--- config.mk ---
export PLATFORM = asap7
export DESIGN_NAME = conv_ram_ctrl_flat
export DESIGN_NICKNAME = d
export VERILOG_FILES = /design/src/rtl/conv_ram_ctrl_pkg.sv /design/src/rtl/conv_ram_ctrl_if.sv /design/src/rtl/conv_ram_ctrl_win_assemble.sv /design/src/rtl/conv_ram_ctrl.sv /design/src/flat_wrapper.sv
export SDC_FILE = /design/constraint.sdc
export NUM_CORES = 1
export LEC_CHECK = 0
export CORE_UTILIZATION = 58
export CORNER = TC
export CTS_BUF_LIST = BUFx16f_ASAP7_75t_R
export DETAILED_ROUTE_END_ITERATION = 16
export DONT_BUFFER_PORTS = 1
export GPL_TIMING_DRIVEN = 0
export PLACE_DENSITY = 0.84
export SYNTH_ARGS = -nofsm -noshare
export SYNTH_HDL_FRONTEND = slang
export SYNTH_SLANG_ARGS = --single-unit
--- constraint.sdc ---
# times in ps, capacitances in fF
create_clock -name clk -period 260 [get_ports clk]
set_input_delay 26 -clock clk [delete_from_list [all_inputs] [get_ports clk]]
set_output_delay 26 -clock clk [all_outputs]
set_load 0.5 [all_outputs]
--- src/rtl/conv_ram_ctrl_pkg.sv ---
// ============================================================================
// conv_pkg : shared image geometry, pixel type and sequencer states
// Rev 1.0
// ============================================================================
`default_nettype none
`timescale 1ns/1ps

package conv_pkg;

  localparam int IMG_DIM = 8;
  localparam int K       = 3;
  localparam int OUT_DIM = IMG_DIM - K + 1;
  localparam int NUM_PIX = IMG_DIM * IMG_DIM;

  // FETCH runs K issue phases plus one trailing capture phase.
  localparam logic [1:0] LAST_PHASE = 2'(K);

  typedef logic signed [7:0] pixel_t;

  typedef enum logic [2:0] {
    IDLE    = 3'd0,
    LOAD    = 3'd1,
    FETCH   = 3'd2,
    PRESENT = 3'd3,
    DONE    = 3'd4
  } state_t;

endpackage

`default_nettype wire

--- src/rtl/conv_ram_ctrl_if.sv ---
// ============================================================================
// conv_ram_ctrl_if : pixel input, RAM-bank drive and window output bundle
// Rev 1.0
// ============================================================================
`default_nettype none
`timescale 1ns/1ps

interface conv_ram_ctrl_if;

  logic        start;
  logic [7:0]  in_data;
  logic        in_valid;
  logic        in_ready;
  logic [7:0]  ram_wr;
  logic [2:0]  ram_addr;
  logic [7:0]  ram_din;
  logic [63:0] ram_dout;
  logic [71:0] win_data;
  logic [2:0]  win_row;
  logic [2:0]  win_col;
  logic        win_valid;
  logic        win_ready;
  logic        busy;
  logic        done;

  modport master (
    input  start, in_data, in_valid, ram_dout, win_ready,
    output in_ready, ram_wr, ram_addr, ram_din,
           win_data, win_row, win_col, win_valid, busy, done
  );

  modport slave (
    output start, in_data, in_valid, ram_dout, win_ready,
    input  in_ready, ram_wr, ram_addr, ram_din,
           win_data, win_row, win_col, win_valid, busy, done
  );

endinterface

`default_nettype wire

--- src/rtl/conv_ram_ctrl_win_assemble.sv ---
// ============================================================================
// conv_win_assemble : 3x3 window capture register fed one column per cycle
// Rev 1.0
// ============================================================================
`default_nettype none
`timescale 1ns/1ps

module conv_win_assemble
  import conv_pkg::*;
(
  input  logic        clk,
  input  logic        rst,
  input  logic        cap_en,
  input  logic [1:0]  cap_col,
  input  logic [2:0]  row_sel,
  input  logic [63:0] ram_dout,
  output logic [71:0] win_data
);

  pixel_t ram_px [IMG_DIM];

  for (genvar r = 0; r < IMG_DIM; r++) begin : g_unpack
    assign ram_px[r] = pixel_t'(ram_dout[8*r +: 8]);
  end

  // Window slot (i,j) takes RAM row_sel+i when column j is being captured.
  for (genvar i = 0; i < K; i++) begin : g_row
    for (genvar j = 0; j < K; j++) begin : g_col
      pixel_t px_q;
      pixel_t px_d;

      always_comb begin
        px_d = px_q;
        if (cap_en && (cap_col == 2'(j))) begin
          px_d = ram_px[row_sel + 3'(i)];
        end
      end

      always_ff @(posedge clk or posedge rst) begin
        if (rst) begin
          px_q <= '0;
        end else begin
          px_q <= px_d;
        end
      end

      assign win_data[8*(K*i+j) +: 8] = px_q;
    end
  end

endmodule

`default_nettype wire

--- src/rtl/conv_ram_ctrl.sv ---
// ============================================================================
// conv_ram_ctrl : loads an 8x8 image into the row RAM bank, then streams all
//                 36 valid 3x3 windows to the convolution engine.
// Rev 1.0
// ============================================================================
`default_nettype none
`timescale 1ns/1ps

module conv_ram_ctrl
  import conv_pkg::*;
#(
  parameter logic WR_ACTIVE = 1'b1
)(
  input  logic            clk,
  input  logic            rst,
  conv_ram_ctrl_if.master bus
);

  state_t      state_q, state_d;
  logic [5:0]  cnt_q,   cnt_d;
  logic [2:0]  row_q,   row_d;
  logic [2:0]  col_q,   col_d;
  logic [1:0]  phase_q, phase_d;

  logic        load_fire;
  logic        cap_en;
  logic [1:0]  cap_col;
  logic [7:0]  wr_vec;
  logic [2:0]  addr;
  logic [71:0] win_data;

  always_ff @(posedge clk or posedge rst) begin
    if (rst) begin
      state_q <= IDLE;
      cnt_q   <= '0;
      row_q   <= '0;
      col_q   <= '0;
      phase_q <= '0;
    end else begin
      state_q <= state_d;
      cnt_q   <= cnt_d;
      row_q   <= row_d;
      col_q   <= col_d;
      phase_q <= phase_d;
    end
  end

  assign load_fire = (state_q == LOAD) && bus.in_valid;

  always_comb begin
    state_d = state_q;
    cnt_d   = cnt_q;
    row_d   = row_q;
    col_d   = col_q;
    phase_d = phase_q;

    case (state_q)
      IDLE: begin
        if (bus.start) begin
          state_d = LOAD;
          cnt_d   = '0;
        end
      end

      LOAD: begin
        if (bus.in_valid) begin
          cnt_d = cnt_q + 6'd1;
          if (cnt_q == 6'(NUM_PIX - 1)) begin
            state_d = FETCH;
            row_d   = '0;
            col_d   = '0;
            phase_d = '0;
          end
        end
      end

      FETCH: begin
        phase_d = phase_q + 2'd1;
        if (phase_q == LAST_PHASE) begin
          state_d = PRESENT;
          phase_d = '0;
        end
      end

      PRESENT: begin
        if (bus.win_ready) begin
          phase_d = '0;
          if (col_q < 3'(OUT_DIM - 1)) begin
            col_d   = col_q + 3'd1;
            state_d = FETCH;
          end else if (row_q < 3'(OUT_DIM - 1)) begin
            col_d   = '0;
            row_d   = row_q + 3'd1;
            state_d = FETCH;
          end else begin
            state_d = DONE;
          end
        end
      end

      DONE: begin
        state_d = IDLE;
      end

      default: begin
        state_d = IDLE;
      end
    endcase
  end

  // Write strobes are decoded straight from the handshake so a pixel lands
  // in the same cycle it is accepted.
  always_comb begin
    wr_vec = {IMG_DIM{~WR_ACTIVE}};
    if (load_fire) begin
      wr_vec[cnt_q[5:3]] = WR_ACTIVE;
    end

    addr = '0;
    if (state_q == LOAD) begin
      addr = cnt_q[2:0];
    end else if ((state_q == FETCH) && (phase_q < 2'(K))) begin
      addr = col_q + 3'(phase_q);
    end
  end

  // RAM read is registered, so the column issued in phase p arrives in p+1.
  assign cap_en  = (state_q == FETCH) && (phase_q != 2'd0);
  assign cap_col = phase_q - 2'd1;

  conv_win_assemble u_win (
    .clk      (clk),
    .rst      (rst),
    .cap_en   (cap_en),
    .cap_col  (cap_col),
    .row_sel  (row_q),
    .ram_dout (bus.ram_dout),
    .win_data (win_data)
  );

  assign bus.in_ready  = (state_q == LOAD);
  assign bus.ram_wr    = wr_vec;
  assign bus.ram_addr  = addr;
  assign bus.ram_din   = load_fire ? bus.in_data : 8'h00;
  assign bus.win_data  = win_data;
  assign bus.win_row   = row_q;
  assign bus.win_col   = col_q;
  assign bus.win_valid = (state_q == PRESENT);
  assign bus.busy      = (state_q != IDLE);
  assign bus.done      = (state_q == DONE);

endmodule

`default_nettype wire

--- src/flat_wrapper.sv ---
// flat-port wrapper written by rule: the top's interface ports become plain ports
module conv_ram_ctrl_flat import conv_pkg::*;
#(
  parameter logic WR_ACTIVE = 1'b1
)
  (clk, rst, bus_start, bus_in_data, bus_in_valid, bus_ram_dout, bus_win_ready, bus_in_ready, bus_ram_wr, bus_ram_addr, bus_ram_din, bus_win_data, bus_win_row, bus_win_col, bus_win_valid, bus_busy, bus_done);
  conv_ram_ctrl_if bus_i ();
  input  logic clk;
  input  logic rst;
  input wire logic [$bits(bus_i.start)-1:0] bus_start;
  input wire logic [$bits(bus_i.in_data)-1:0] bus_in_data;
  input wire logic [$bits(bus_i.in_valid)-1:0] bus_in_valid;
  input wire logic [$bits(bus_i.ram_dout)-1:0] bus_ram_dout;
  input wire logic [$bits(bus_i.win_ready)-1:0] bus_win_ready;
  output wire logic [$bits(bus_i.in_ready)-1:0] bus_in_ready;
  output wire logic [$bits(bus_i.ram_wr)-1:0] bus_ram_wr;
  output wire logic [$bits(bus_i.ram_addr)-1:0] bus_ram_addr;
  output wire logic [$bits(bus_i.ram_din)-1:0] bus_ram_din;
  output wire logic [$bits(bus_i.win_data)-1:0] bus_win_data;
  output wire logic [$bits(bus_i.win_row)-1:0] bus_win_row;
  output wire logic [$bits(bus_i.win_col)-1:0] bus_win_col;
  output wire logic [$bits(bus_i.win_valid)-1:0] bus_win_valid;
  output wire logic [$bits(bus_i.busy)-1:0] bus_busy;
  output wire logic [$bits(bus_i.done)-1:0] bus_done;
  assign bus_i.start = bus_start;
  assign bus_i.in_data = bus_in_data;
  assign bus_i.in_valid = bus_in_valid;
  assign bus_i.ram_dout = bus_ram_dout;
  assign bus_i.win_ready = bus_win_ready;
  assign bus_in_ready = bus_i.in_ready;
  assign bus_ram_wr = bus_i.ram_wr;
  assign bus_ram_addr = bus_i.ram_addr;
  assign bus_ram_din = bus_i.ram_din;
  assign bus_win_data = bus_i.win_data;
  assign bus_win_row = bus_i.win_row;
  assign bus_win_col = bus_i.win_col;
  assign bus_win_valid = bus_i.win_valid;
  assign bus_busy = bus_i.busy;
  assign bus_done = bus_i.done;
  conv_ram_ctrl #(.WR_ACTIVE(WR_ACTIVE)) u_core (.clk(clk), .rst(rst), .bus(bus_i));
endmodule
== After elaboration in Yosys (flattened, before gate mapping) ==
Cells that the tools add are included.

* Register bits after elaboration: 89
* Latch bits: 0
* RAM bits: 0
* ROM bits: 0
* Input port bits: 77
* Output and inout port bits: 101
* Word-level logic and storage cells: 108
* Memories: 0

* $add $sub $neg: 7
* $mul: 0
* Div/mod/pow operators: 0
* Order comparisons: 8
* Eq/ne operators: 16
* Shift-type cells: 0
* Multiplexer cells: 41
* Bitwise gates (word level): 3
* Reduce and logical (&&, ||, !) cells: 19

{| class="wikitable"
|+ Operators by type and width
! operator !! number
|-
| 8-bit binary-select mux with 3-bit select || 3
|-
| 8-bit 2-to-1 mux || 8
|-
| 3-bit 2-to-1 mux || 17
|-
| 4-bit greater-or-equal comparator, second input constant || 3
|-
| 6-bit 2-to-1 mux || 2
|-
| 3-bit inverter with 4-bit output || 3
|-
| 3-bit case mux with 2 select lines || 2
|-
| 3-bit case mux with 4 select lines || 1
|-
| 6-bit case mux with 2 select lines || 1
|-
| 5-bit AND reduction || 2
|-
| 2-bit 2-to-1 mux || 4
|-
| 2-bit inequality test, second input constant || 4
|-
| 1-bit logical AND || 7
|-
| 3-bit by 1-bit adder with 3-bit output, second input constant || 2
|-
| 6-bit by 1-bit adder with 6-bit output, second input constant || 1
|-
| 3-bit by 2-bit equality test with 1-bit output, second input constant || 2
|-
| 6-bit equality test, second input constant || 1
|-
| 3-bit < comparator, second input constant || 2
|-
| 2-bit by 1-bit inequality test with 1-bit output, second input constant || 3
|-
| 2-bit case mux with 3 select lines || 1
|-
| 6-bit AND reduction || 1
|-
| 2-bit nonzero test || 3
|-
| 3-bit nonzero test || 2
|-
| 2-bit equality test, second input constant || 2
|-
| other kinds (17) || 17
|}

== Depth between registers and ports, before layout ==
Gate-level depths: netlist of the first run.

* Word-level depth: 5
* Depth in mapped cells: 7
* Depth with buffers taken out: 6

== Hierarchy ==
From an unflattened synthesis of the first run, not the netlist that was laid out.

* Cells, all modules: 689
* Area total of the unflattened synthesis: 93.312 um^2

{| class="wikitable"
|+ Modules (own cells, without submodules)
! module !! times used !! cells each !! area each (um^2) !! seq. area each (um^2)
|-
| conv_win_assemble || 1 || 534 || 74.023 || 27.294
|-
| conv_ram_ctrl || 1 || 155 || 19.289 || 6.444
|}

== Worst setup path after synthesis of the first run ==
Ideal clock, no wire load.

* Kind: register to register
* Start point: register u_core.cnt_q[2]
* End point: register u_core.row_q[1], in the netlist u_core.bus.win_row[1]
* Library setup time: 21.4 ps
* Arrival time: 244.9 ps
* Required time: 238.6 ps
* Slack: -6.3 ps
* Stages on the path, launching flop included: 6
* Buffers on the path: 0
* Clock period less this slack: 266.3 ps
* Cells stage by stage: DFFASRHQNx1 -> OR4x1 -> AND4x2 -> AOI21x1 -> AND3x1 -> AO221x1

* Word-level cells in the longest chain between the ends: 3

{| class="wikitable"
|+ RTL lines
! what !! line !! RTL
|-
| start: declaration || conv_ram_ctrl.sv:20 || <nowiki>logic [5:0] cnt_q, cnt_d;</nowiki>
|-
| start signal: assignment || conv_ram_ctrl.sv:41 || <nowiki>cnt_q <= cnt_d;</nowiki>
|-
| 6-bit equality test || conv_ram_ctrl.sv:68 || <nowiki>if (cnt_q == 6'(NUM_PIX - 1)) begin</nowiki>
|-
| 2-bit by 1-bit inequality test with 1-bit output (no source line) || n/a ||
|-
| 6-bit AND reduction (no source line) || n/a ||
|-
| end signal: assignment || conv_ram_ctrl.sv:42 || <nowiki>row_q <= row_d;</nowiki>
|-
| end: declaration || conv_ram_ctrl.sv:21 || <nowiki>logic [2:0] row_q, row_d;</nowiki>
|}

Every way passes these cells.
A chain may end at the register's enable or synchronous reset.

== Worst setup path in the final report of the first run ==
* Start point: register u_core.row_q[1], in the netlist u_core.bus.win_row[1]
* End point: register u_core.u_win.g_row[1].g_col[0].px_q[4]

* Word-level cells in the longest chain between the ends: 5

{| class="wikitable"
|+ RTL lines
! what !! line !! RTL
|-
| 3-bit by 1-bit adder with 3-bit output || conv_ram_ctrl_win_assemble.sv:35 || <nowiki>px_d = ram_px[row_sel + 3'(i)];</nowiki>
|-
| 3-bit inverter with 4-bit output (implied by the code) || conv_ram_ctrl_win_assemble.sv:35 ||
|-
| 8-bit binary-select mux with 3-bit select || conv_ram_ctrl_win_assemble.sv:35 ||
|-
| 8-bit 2-to-1 mux (implied by the code) (2 in a row) || conv_ram_ctrl_win_assemble.sv:35 ||
|-
| end signal: assignment || conv_ram_ctrl_win_assemble.sv:43 || <nowiki>px_q <= px_d;</nowiki>
|-
| end: declaration || conv_ram_ctrl_win_assemble.sv:29 || <nowiki>pixel_t px_q;</nowiki>
|}

Every way passes these cells. The select of a mux whose other input is x is not followed.

==> impl_metrics.csv, run 1 <==
group,metric,value,unit
place,place_inst,910,
drt,initialDrtViolationCount,250,
critical_path,cp-start-kind,"flip-flop",
power_and_ir_drop,peakVddDrop,0.00799,V
clocking,clock-sinks,89,
critical_path,crit_buf_inv,2,
clocking,worstSkewPairLatency,48,ps
drt,first_pass_iters,4,
flow_run,maxCapViolCount,0,
power_and_ir_drop,p_leak,93.5,nW
outcome,violations,"setup timing",
finish,regArea,33.7,sq um
global_route,grt_pass1_wl,3590,um
floorplanning,dieArea,213,sq um
finish,final_nets,976,
finish,layout_common_cells,"126 x INVx1, 107 x NAND2x1, 89 x DFFASRHQNx1, 89 x TIEHIx1, 81 x OA21x2",
sta,rsz0062_at_grt,"true",
sta,skew,3.75,ps
critical_path,crit_chain,"BUFx6f, BUFx3, OA211x2, OR3x1, NAND2x1, OA21x2",
synth,ys_ff_latch,89,
sta,finalMaxSlewViolations,0,
critical_path,cpPeakStageDelay,74,ps
synth,ys_seq_area_share,36.7,%
finish,finalNonFillerCells,995,
worst_hold_path,hold_path.class,"primary input to flip-flop",
clocking,clk_pin_slew_worst_paths,12,ps
synth,yosysUniqueCellTypes,37,
sta,slew_headroom,53.8,%
clocking,tritoncts,"done",
sta,holdWs,2.59,ps
floorplanning,core,156,sq um
global_route,grt_max_degree,49,
place,dpl.hpwl,1760,um
critical_path,cp.arrival,317,ps
synth,synth_area,92.0,sq um
critical_path,cp_top_family,"flip-flops",
clocking,root_buffer,"BUFx16f",
drt,finalWirelength,2500,um
drt,route.m4.wl,432,um
sta,worst_slew_pin_slew,148,ps
finish,n_antenna_cell,0,
floorplanning,start_util,59.1,%
synth,ys_warn_count,1,
clocking,clockBufferDepth,2,
critical_path,critPathKind,"flip-flop to flip-flop",
drt,avgViaCountPerCell,7.60,
drt,ant_nets,0,
sta,finalSetupViolCount,100,
critical_path,slowest_stage,"DFFASRHQNx1",
sta,fmax,3.47,GHz
drt,drcViolationCount,0,
floorplanning,pin_count,178,
finish,mostFrequentLayoutCell,"INVx1",
clocking,htree_levels,3,
finish,area_delta_synth_final,23.1,%
outcome,status,"finished, violations left",
sta,finalHoldViolCount,0,
finish,fill_cells,689,
place,numPortBuffers,0,
finish,drive_above_1_share,37.4,%
drt,drt-m2-wl,732,um
sta,period_share,111,%
power_and_ir_drop,finalPower,3.43,mW
place,dp_slack,-29.0,ps
drt,dr_total_vias,7565,
global_route,overflow,0,
critical_path,cp_max_fo,10,
critical_path,cp.required,289,ps
floorplanning,die_w,14.6,um
drt,wl_m3,1220,um
critical_path,cp-end-kind,"flip-flop",
finish,multi_input_area,49.0,sq um
floorplanning,num_rows,46,
sta,min_period,289,ps
global_route,first_global_vias,6821,
global_route,track_usage,13.5,%
drt,post_drt_wl_per_cell,2.51,um
power_and_ir_drop,power_density,30300,nW/um^2
synth,postSynthCellCount,729,
drt,dr.max_layer_used,"M5",
sta,setup_ws,-28.5,ps
synth,synth_area_per_cell,0.126,sq um
floorplanning,die_h,14.6,um
clocking,numCtsBuffers,9,
place,place_congestion,0.594,
## final cells by class
type	count	share of cell area, %
tap	92	2.37
sequential	89	29.8
tie	89	3.44
timing repair inverter	1	0.0386
clock inverter	7	0.412
inverter	132	5.32
multi-input combinational	462	43.2
timing repair buffer	69	6.73
clock buffer	9	2.55
buffer	45	6.10
## cells in the mapped netlist
| cell | number | area (sq um) |
|---|---|---|
| AO22x1 | 9 | 1.18 |
| AO211x2 | 2 | 0.467 |
| INVx1 | 128 | 5.60 |
| AOI21x1 | 9 | 1.05 |
| AOI22x1 | 1 | 0.146 |
| BUFx6f | 6 | 0.875 |
| TIEHIx1 | 1 | 0.0437 |
| NOR3x1 | 3 | 0.481 |
| AO221x1 | 17 | 2.48 |
| OR2x2 | 1 | 0.0875 |
| OR3x2 | 3 | 0.306 |
| AND4x2 | 1 | 0.117 |
| NAND3x1 | 1 | 0.160 |
| INVx3 | 1 | 0.0729 |
| XNOR2x2 | 4 | 0.642 |
| BUFx3 | 9 | 0.787 |
| OAI22x1 | 3 | 0.437 |
| BUFx2 | 21 | 1.53 |
| BUFx4f | 1 | 0.117 |
| INVx2 | 3 | 0.175 |
| AO32x1 | 3 | 0.350 |
| NOR2x1 | 14 | 1.22 |
| AND2x2 | 39 | 3.41 |
| BUFx12f | 9 | 2.36 |
| NAND2x1 | 126 | 11.0 |
| OA21x2 | 81 | 8.27 |
| OAI21x1 | 8 | 0.933 |
| OA211x2 | 42 | 4.90 |
| DFFASRHQNx1 | 89 | 33.7 |
| AOI211x1 | 5 | 0.875 |
| AND3x1 | 14 | 1.22 |
| OA22x2 | 1 | 0.146 |
| OR4x1 | 7 | 0.714 |
| FAx1 | 1 | 0.204 |
| OR3x1 | 24 | 2.10 |
| AO21x1 | 36 | 3.15 |
| AND4x1 | 6 | 0.612 |
## flip-flops by register name, summed over array words and instances, names as in the netlist
name	flops
u_core.phase_q	2
u_core.cnt_q	6
u_core.bus.win_col	3
u_core.state_q	3
u_core.bus.win_row	3
u_core.u_win.g_row.g_col.px_q	72
## per-stage QoR
step / setup TNS [ps] / utilization (%) / cell area, sq um
global route: -1967 / 72.8 / 113
floorplan: -0.449 / - / 95.8
finish: -1611 / 72.8 / 113
global placement: -1356 / 63.3 / 98.5
detailed placement: -1431 / 63.6 / 99.0
CTS: -1228 / 70.1 / 109
## repair_timing
action                                  in CTS  in global routing
hold buffers                                 2                  0
endpoints found under the hold margin       42                  0
cloned                                      10                  6
resized for setup                           75                 51
endpoints found under the setup margin     100                103
setup buffers                               29                 25
pin swaps                                   45                 26
## per-layer routing
| metal | vias to the layer above | GRT usage, % |
|---|---|---|
| M3 | 797 | 26.8 |
| M6 | 0 | 0 |
| M1 | 2651 | - |
| M7 | - | 0 |
| M2 | 3979 | 29.1 |
| M5 | 0 | 4.46 |
| M4 | 138 | 5.61 |
## report_power, final
group | leakage [nW] | internal [mW] | switching (mW) | total, mW
registers | 16.3 | 0.705 | 0.177 | 0.881
clock network | 5.06 | 0.246 | 0.166 | 0.412
logic | 72.1 | 1.11 | 1.03 | 2.14
total | 93.5 | 2.06 | 1.37 | 3.43
## final timing paths
check	from	depth (start not counted)	to	slack, ps
max	u_core.bus.win_row[1]$_DFFE_PP0P_	6	u_core.u_win.g_row[1].g_col[0].px_q[4]$_DFFE_PP0P_	-29
min	bus_in_valid	2	u_core.cnt_q[3]$_DFFE_PP0P_	3
max reg2reg	u_core.bus.win_row[1]$_DFFE_PP0P_	6	u_core.u_win.g_row[1].g_col[0].px_q[4]$_DFFE_PP0P_	-29
min reg2reg	u_core.u_win.g_row[0].g_col[0].px_q[6]$_DFFE_PP0P_	2	u_core.u_win.g_row[0].g_col[0].px_q[6]$_DFFE_PP0P_	71
max in group asynchronous	rst	3	u_core.u_win.g_row[0].g_col[2].px_q[1]$_DFFE_PP0P_	153
min in group asynchronous	rst	2	u_core.u_win.g_row[1].g_col[0].px_q[2]$_DFFE_PP0P_	4
## logic make-up after synthesis
group | Yosys count | share of synthesized area, %
fa+ha+maj | 1 | 0.222
xor+xnor | 4 | 0.697
buf+inv | 178 | 12.5
other cells | 1 | 0.0476
flops | 89 | 36.7
compound gates | 217 | 26.5
simple gates | 239 | 23.3
## worst register-to-register path: stages, from the launching register on
cell and delay, ps:
DFFASRHQNx1 74, BUFx6f 36, BUFx3 33, OA211x2 38, OR3x1 31, NAND2x1 26
OA21x2 30
Note: power is estimated with default switching activity, not from simulation.
==> run 2, diff against run 1 <==
--- a/config.mk
+++ b/config.mk
@@ -12,6 +12,7 @@
 export DONT_BUFFER_PORTS = 1
 export GPL_TIMING_DRIVEN = 0
 export PLACE_DENSITY = 0.84
+export SKIP_CTS_REPAIR_TIMING = 1
 export SYNTH_ARGS = -nofsm -noshare
 export SYNTH_HDL_FRONTEND = slang
 export SYNTH_SLANG_ARGS = --single-unit
==> run 2 against run 1 <==
Effect of this change:
- critical endpoint is now u_core.u_win.g_row[2].g_col[1].px_q[1]$_DFFE_PP0P_
- via count is 1.6% lower
- clock power hardly changed
- critical path depth grew 2
- the flow still finishes with violations (setup timing)
- final cell count down 2.0%
- die area unchanged
- fmax fell by 0.48%
- wire length shrank 4.2%
==> impl_metrics.csv, run 2 (synthesis results as in run 1) <==
group,metric,value,unit
critical_path,cp.required,289,ps
sta,period_share,112,%
finish,fin_area,109,sq um
sta,slew_headroom,56.6,%
outcome,status,"finished, violations left",
drt,dr_total_vias,7443,
sta,fin_tns_setup,-2007,ps
global_route,track_usage,12.7,%
critical_path,cp_max_fo,5,
sta,finalSetupViolCount,96,
place,placed_area,99.0,sq um
finish,n_antenna_cell,0,
drt,wl_m3,1140,um
clocking,clock-sinks,89,
drt,avgViaCountPerCell,7.63,
sta,fmax,3.45,GHz
clocking,htree_levels,3,
finish,layout_common_cells,"125 x INVx1, 121 x NAND2x1, 89 x DFFASRHQNx1, 89 x TIEHIx1, 81 x OA21x2",
power_and_ir_drop,p_leak,86.7,nW
sta,finalMaxSlewViolations,0,
place,dp_slack,-29.0,ps
sta,min_period,290,ps
finish,largest_reg_flops,72,
global_route,overflow,0,
clocking,numCtsBuffers,9,
floorplanning,die_h,14.6,um
sta,setup_ws,-29.9,ps
drt,dr.max_layer_used,"M5",
clocking,tritoncts,"done",
drt,post_drt_wl_per_cell,2.46,um
floorplanning,core,156,sq um
sta,rsz0062_at_grt,"true",
outcome,violations,"setup timing",
finish,largest-register,"u_core.u_win.g_row.g_col.px_q",
floorplanning,die_w,14.6,um
drt,drcViolationCount,0,
drt,ant_nets,0,
finish,mostFrequentLayoutCell,"INVx1",
drt,first_pass_iters,4,
global_route,grt_max_degree,49,
floorplanning,num_rows,46,
clocking,clk_pin_slew_worst_paths,12,ps
place,dpl.hpwl,1760,um
floorplanning,pin_count,178,
finish,final_nets,956,
drt,route.m4.wl,413,um
global_route,grt_pass1_wl,3390,um
critical_path,cp-start-kind,"flip-flop",
worst_hold_path,hold_path.class,"primary input to flip-flop",
finish,final_util,70.1,%
place,place_congestion,0.594,
drt,finalWirelength,2400,um
power_and_ir_drop,power_density,29800,nW/um^2
finish,area_delta_synth_final,18.5,%
sta,worst_slew_pin_slew,139,ps
critical_path,critPathKind,"flip-flop to flip-flop",
clocking,worstSkewPairLatency,49,ps
floorplanning,start_util,59.1,%
critical_path,cp-end-kind,"flip-flop",
critical_path,cp.arrival,318,ps
sta,finalHoldViolCount,0,
finish,drive_above_1_share,34.4,%
clocking,root_buffer,"BUFx16f",
place,numPortBuffers,0,
floorplanning,dieArea,213,sq um
sta,skew,4.09,ps
global_route,first_global_vias,6545,
flow_run,maxCapViolCount,0,
clocking,clockBufferDepth,2,
drt,drt-m2-wl,717,um
finish,reg_top3,"u_core.u_win.g_row.g_col.px_q x72, u_core.cnt_q x6",
drt,initialDrtViolationCount,280,
power_and_ir_drop,peakVddDrop,0.00763,V
## run 2: changes by cell type in the layout (fill, tap and decap cells not counted), moves of 2 or more
cell     change
AND2x2       +2
BUFx2        +6
INVx3        -2
BUFx6f       -9
BUFx4f       -2
NAND2x1     +14
NAND2x2     -14
AND2x4       -2
BUFx3       -10
BUFx12f      -4
INVx2        +3
## run 2: metal layers
layer / up-vias / GRT usage, %
M7: - / 0
M6: 0 / 0
M5: 0 / 4.40
M4: 128 / 6.04
M3: 782 / 24.7
M2: 3923 / 27.2
M1: 2610 / -
## run 2: report_power, final
group          switching (mW)  internal [mW]
Sequential              0.163          0.704
Combinational           0.980          0.986
Clock                   0.165          0.246
Total                    1.31           1.94
## run 2: worst paths after layout
check / from / end / slack, ps / depth (start not counted)
min in group asynchronous: rst / u_core.u_win.g_row[1].g_col[1].px_q[2]$_DFFE_PP0P_ / 6 / 2
worst min-delay path: bus_in_valid / u_core.cnt_q[3]$_DFFE_PP0P_ / 2 / 2
worst max register to register: u_core.state_q[2]$_DFFE_PP0P_ / u_core.u_win.g_row[2].g_col[1].px_q[1]$_DFFE_PP0P_ / -30 / 8
max in group asynchronous: rst / u_core.u_win.g_row[0].g_col[2].px_q[0]$_DFFE_PP0P_ / 151 / 3
worst max-delay path: u_core.state_q[2]$_DFFE_PP0P_ / u_core.u_win.g_row[2].g_col[1].px_q[1]$_DFFE_PP0P_ / -30 / 8
worst min register to register: u_core.u_win.g_row[2].g_col[0].px_q[4]$_DFFE_PP0P_ / u_core.u_win.g_row[2].g_col[0].px_q[4]$_DFFE_PP0P_ / 70 / 2
## run 2: worst max-delay path, cell delays in order (launching register included)
cell and delay, ps:
DFFASRHQNx1 62, BUFx6f 25, INVx6 9, OR3x1 39
OR3x2 49, BUFx3 25, BUFx6f 20, NAND2x1 13
OA21x2 23
## run 2: cell type report
type                    count  area (sq um)
repair inverters            1        0.0437
well taps                  92          2.68
clock inverters             7         0.467
tie cells                  89          3.89
fillers                   739          46.6
plain buffers              46          6.34
flip-flops and latches     89          33.7
multi-input cells         461          47.8
inverters                 132          6.02
clock buffers               9          2.89
repair buffers             49          5.16
## run 2: per-stage QoR
stage               power (mW)  cells  hold WS, ps
floorplan                 2.38    817         36.1
global placement          2.61    909         36.6
detailed placement        2.65    910         36.9
CTS                       3.06    926        -15.8
global route              3.34    975        0.563
finish                    3.24    975         2.02
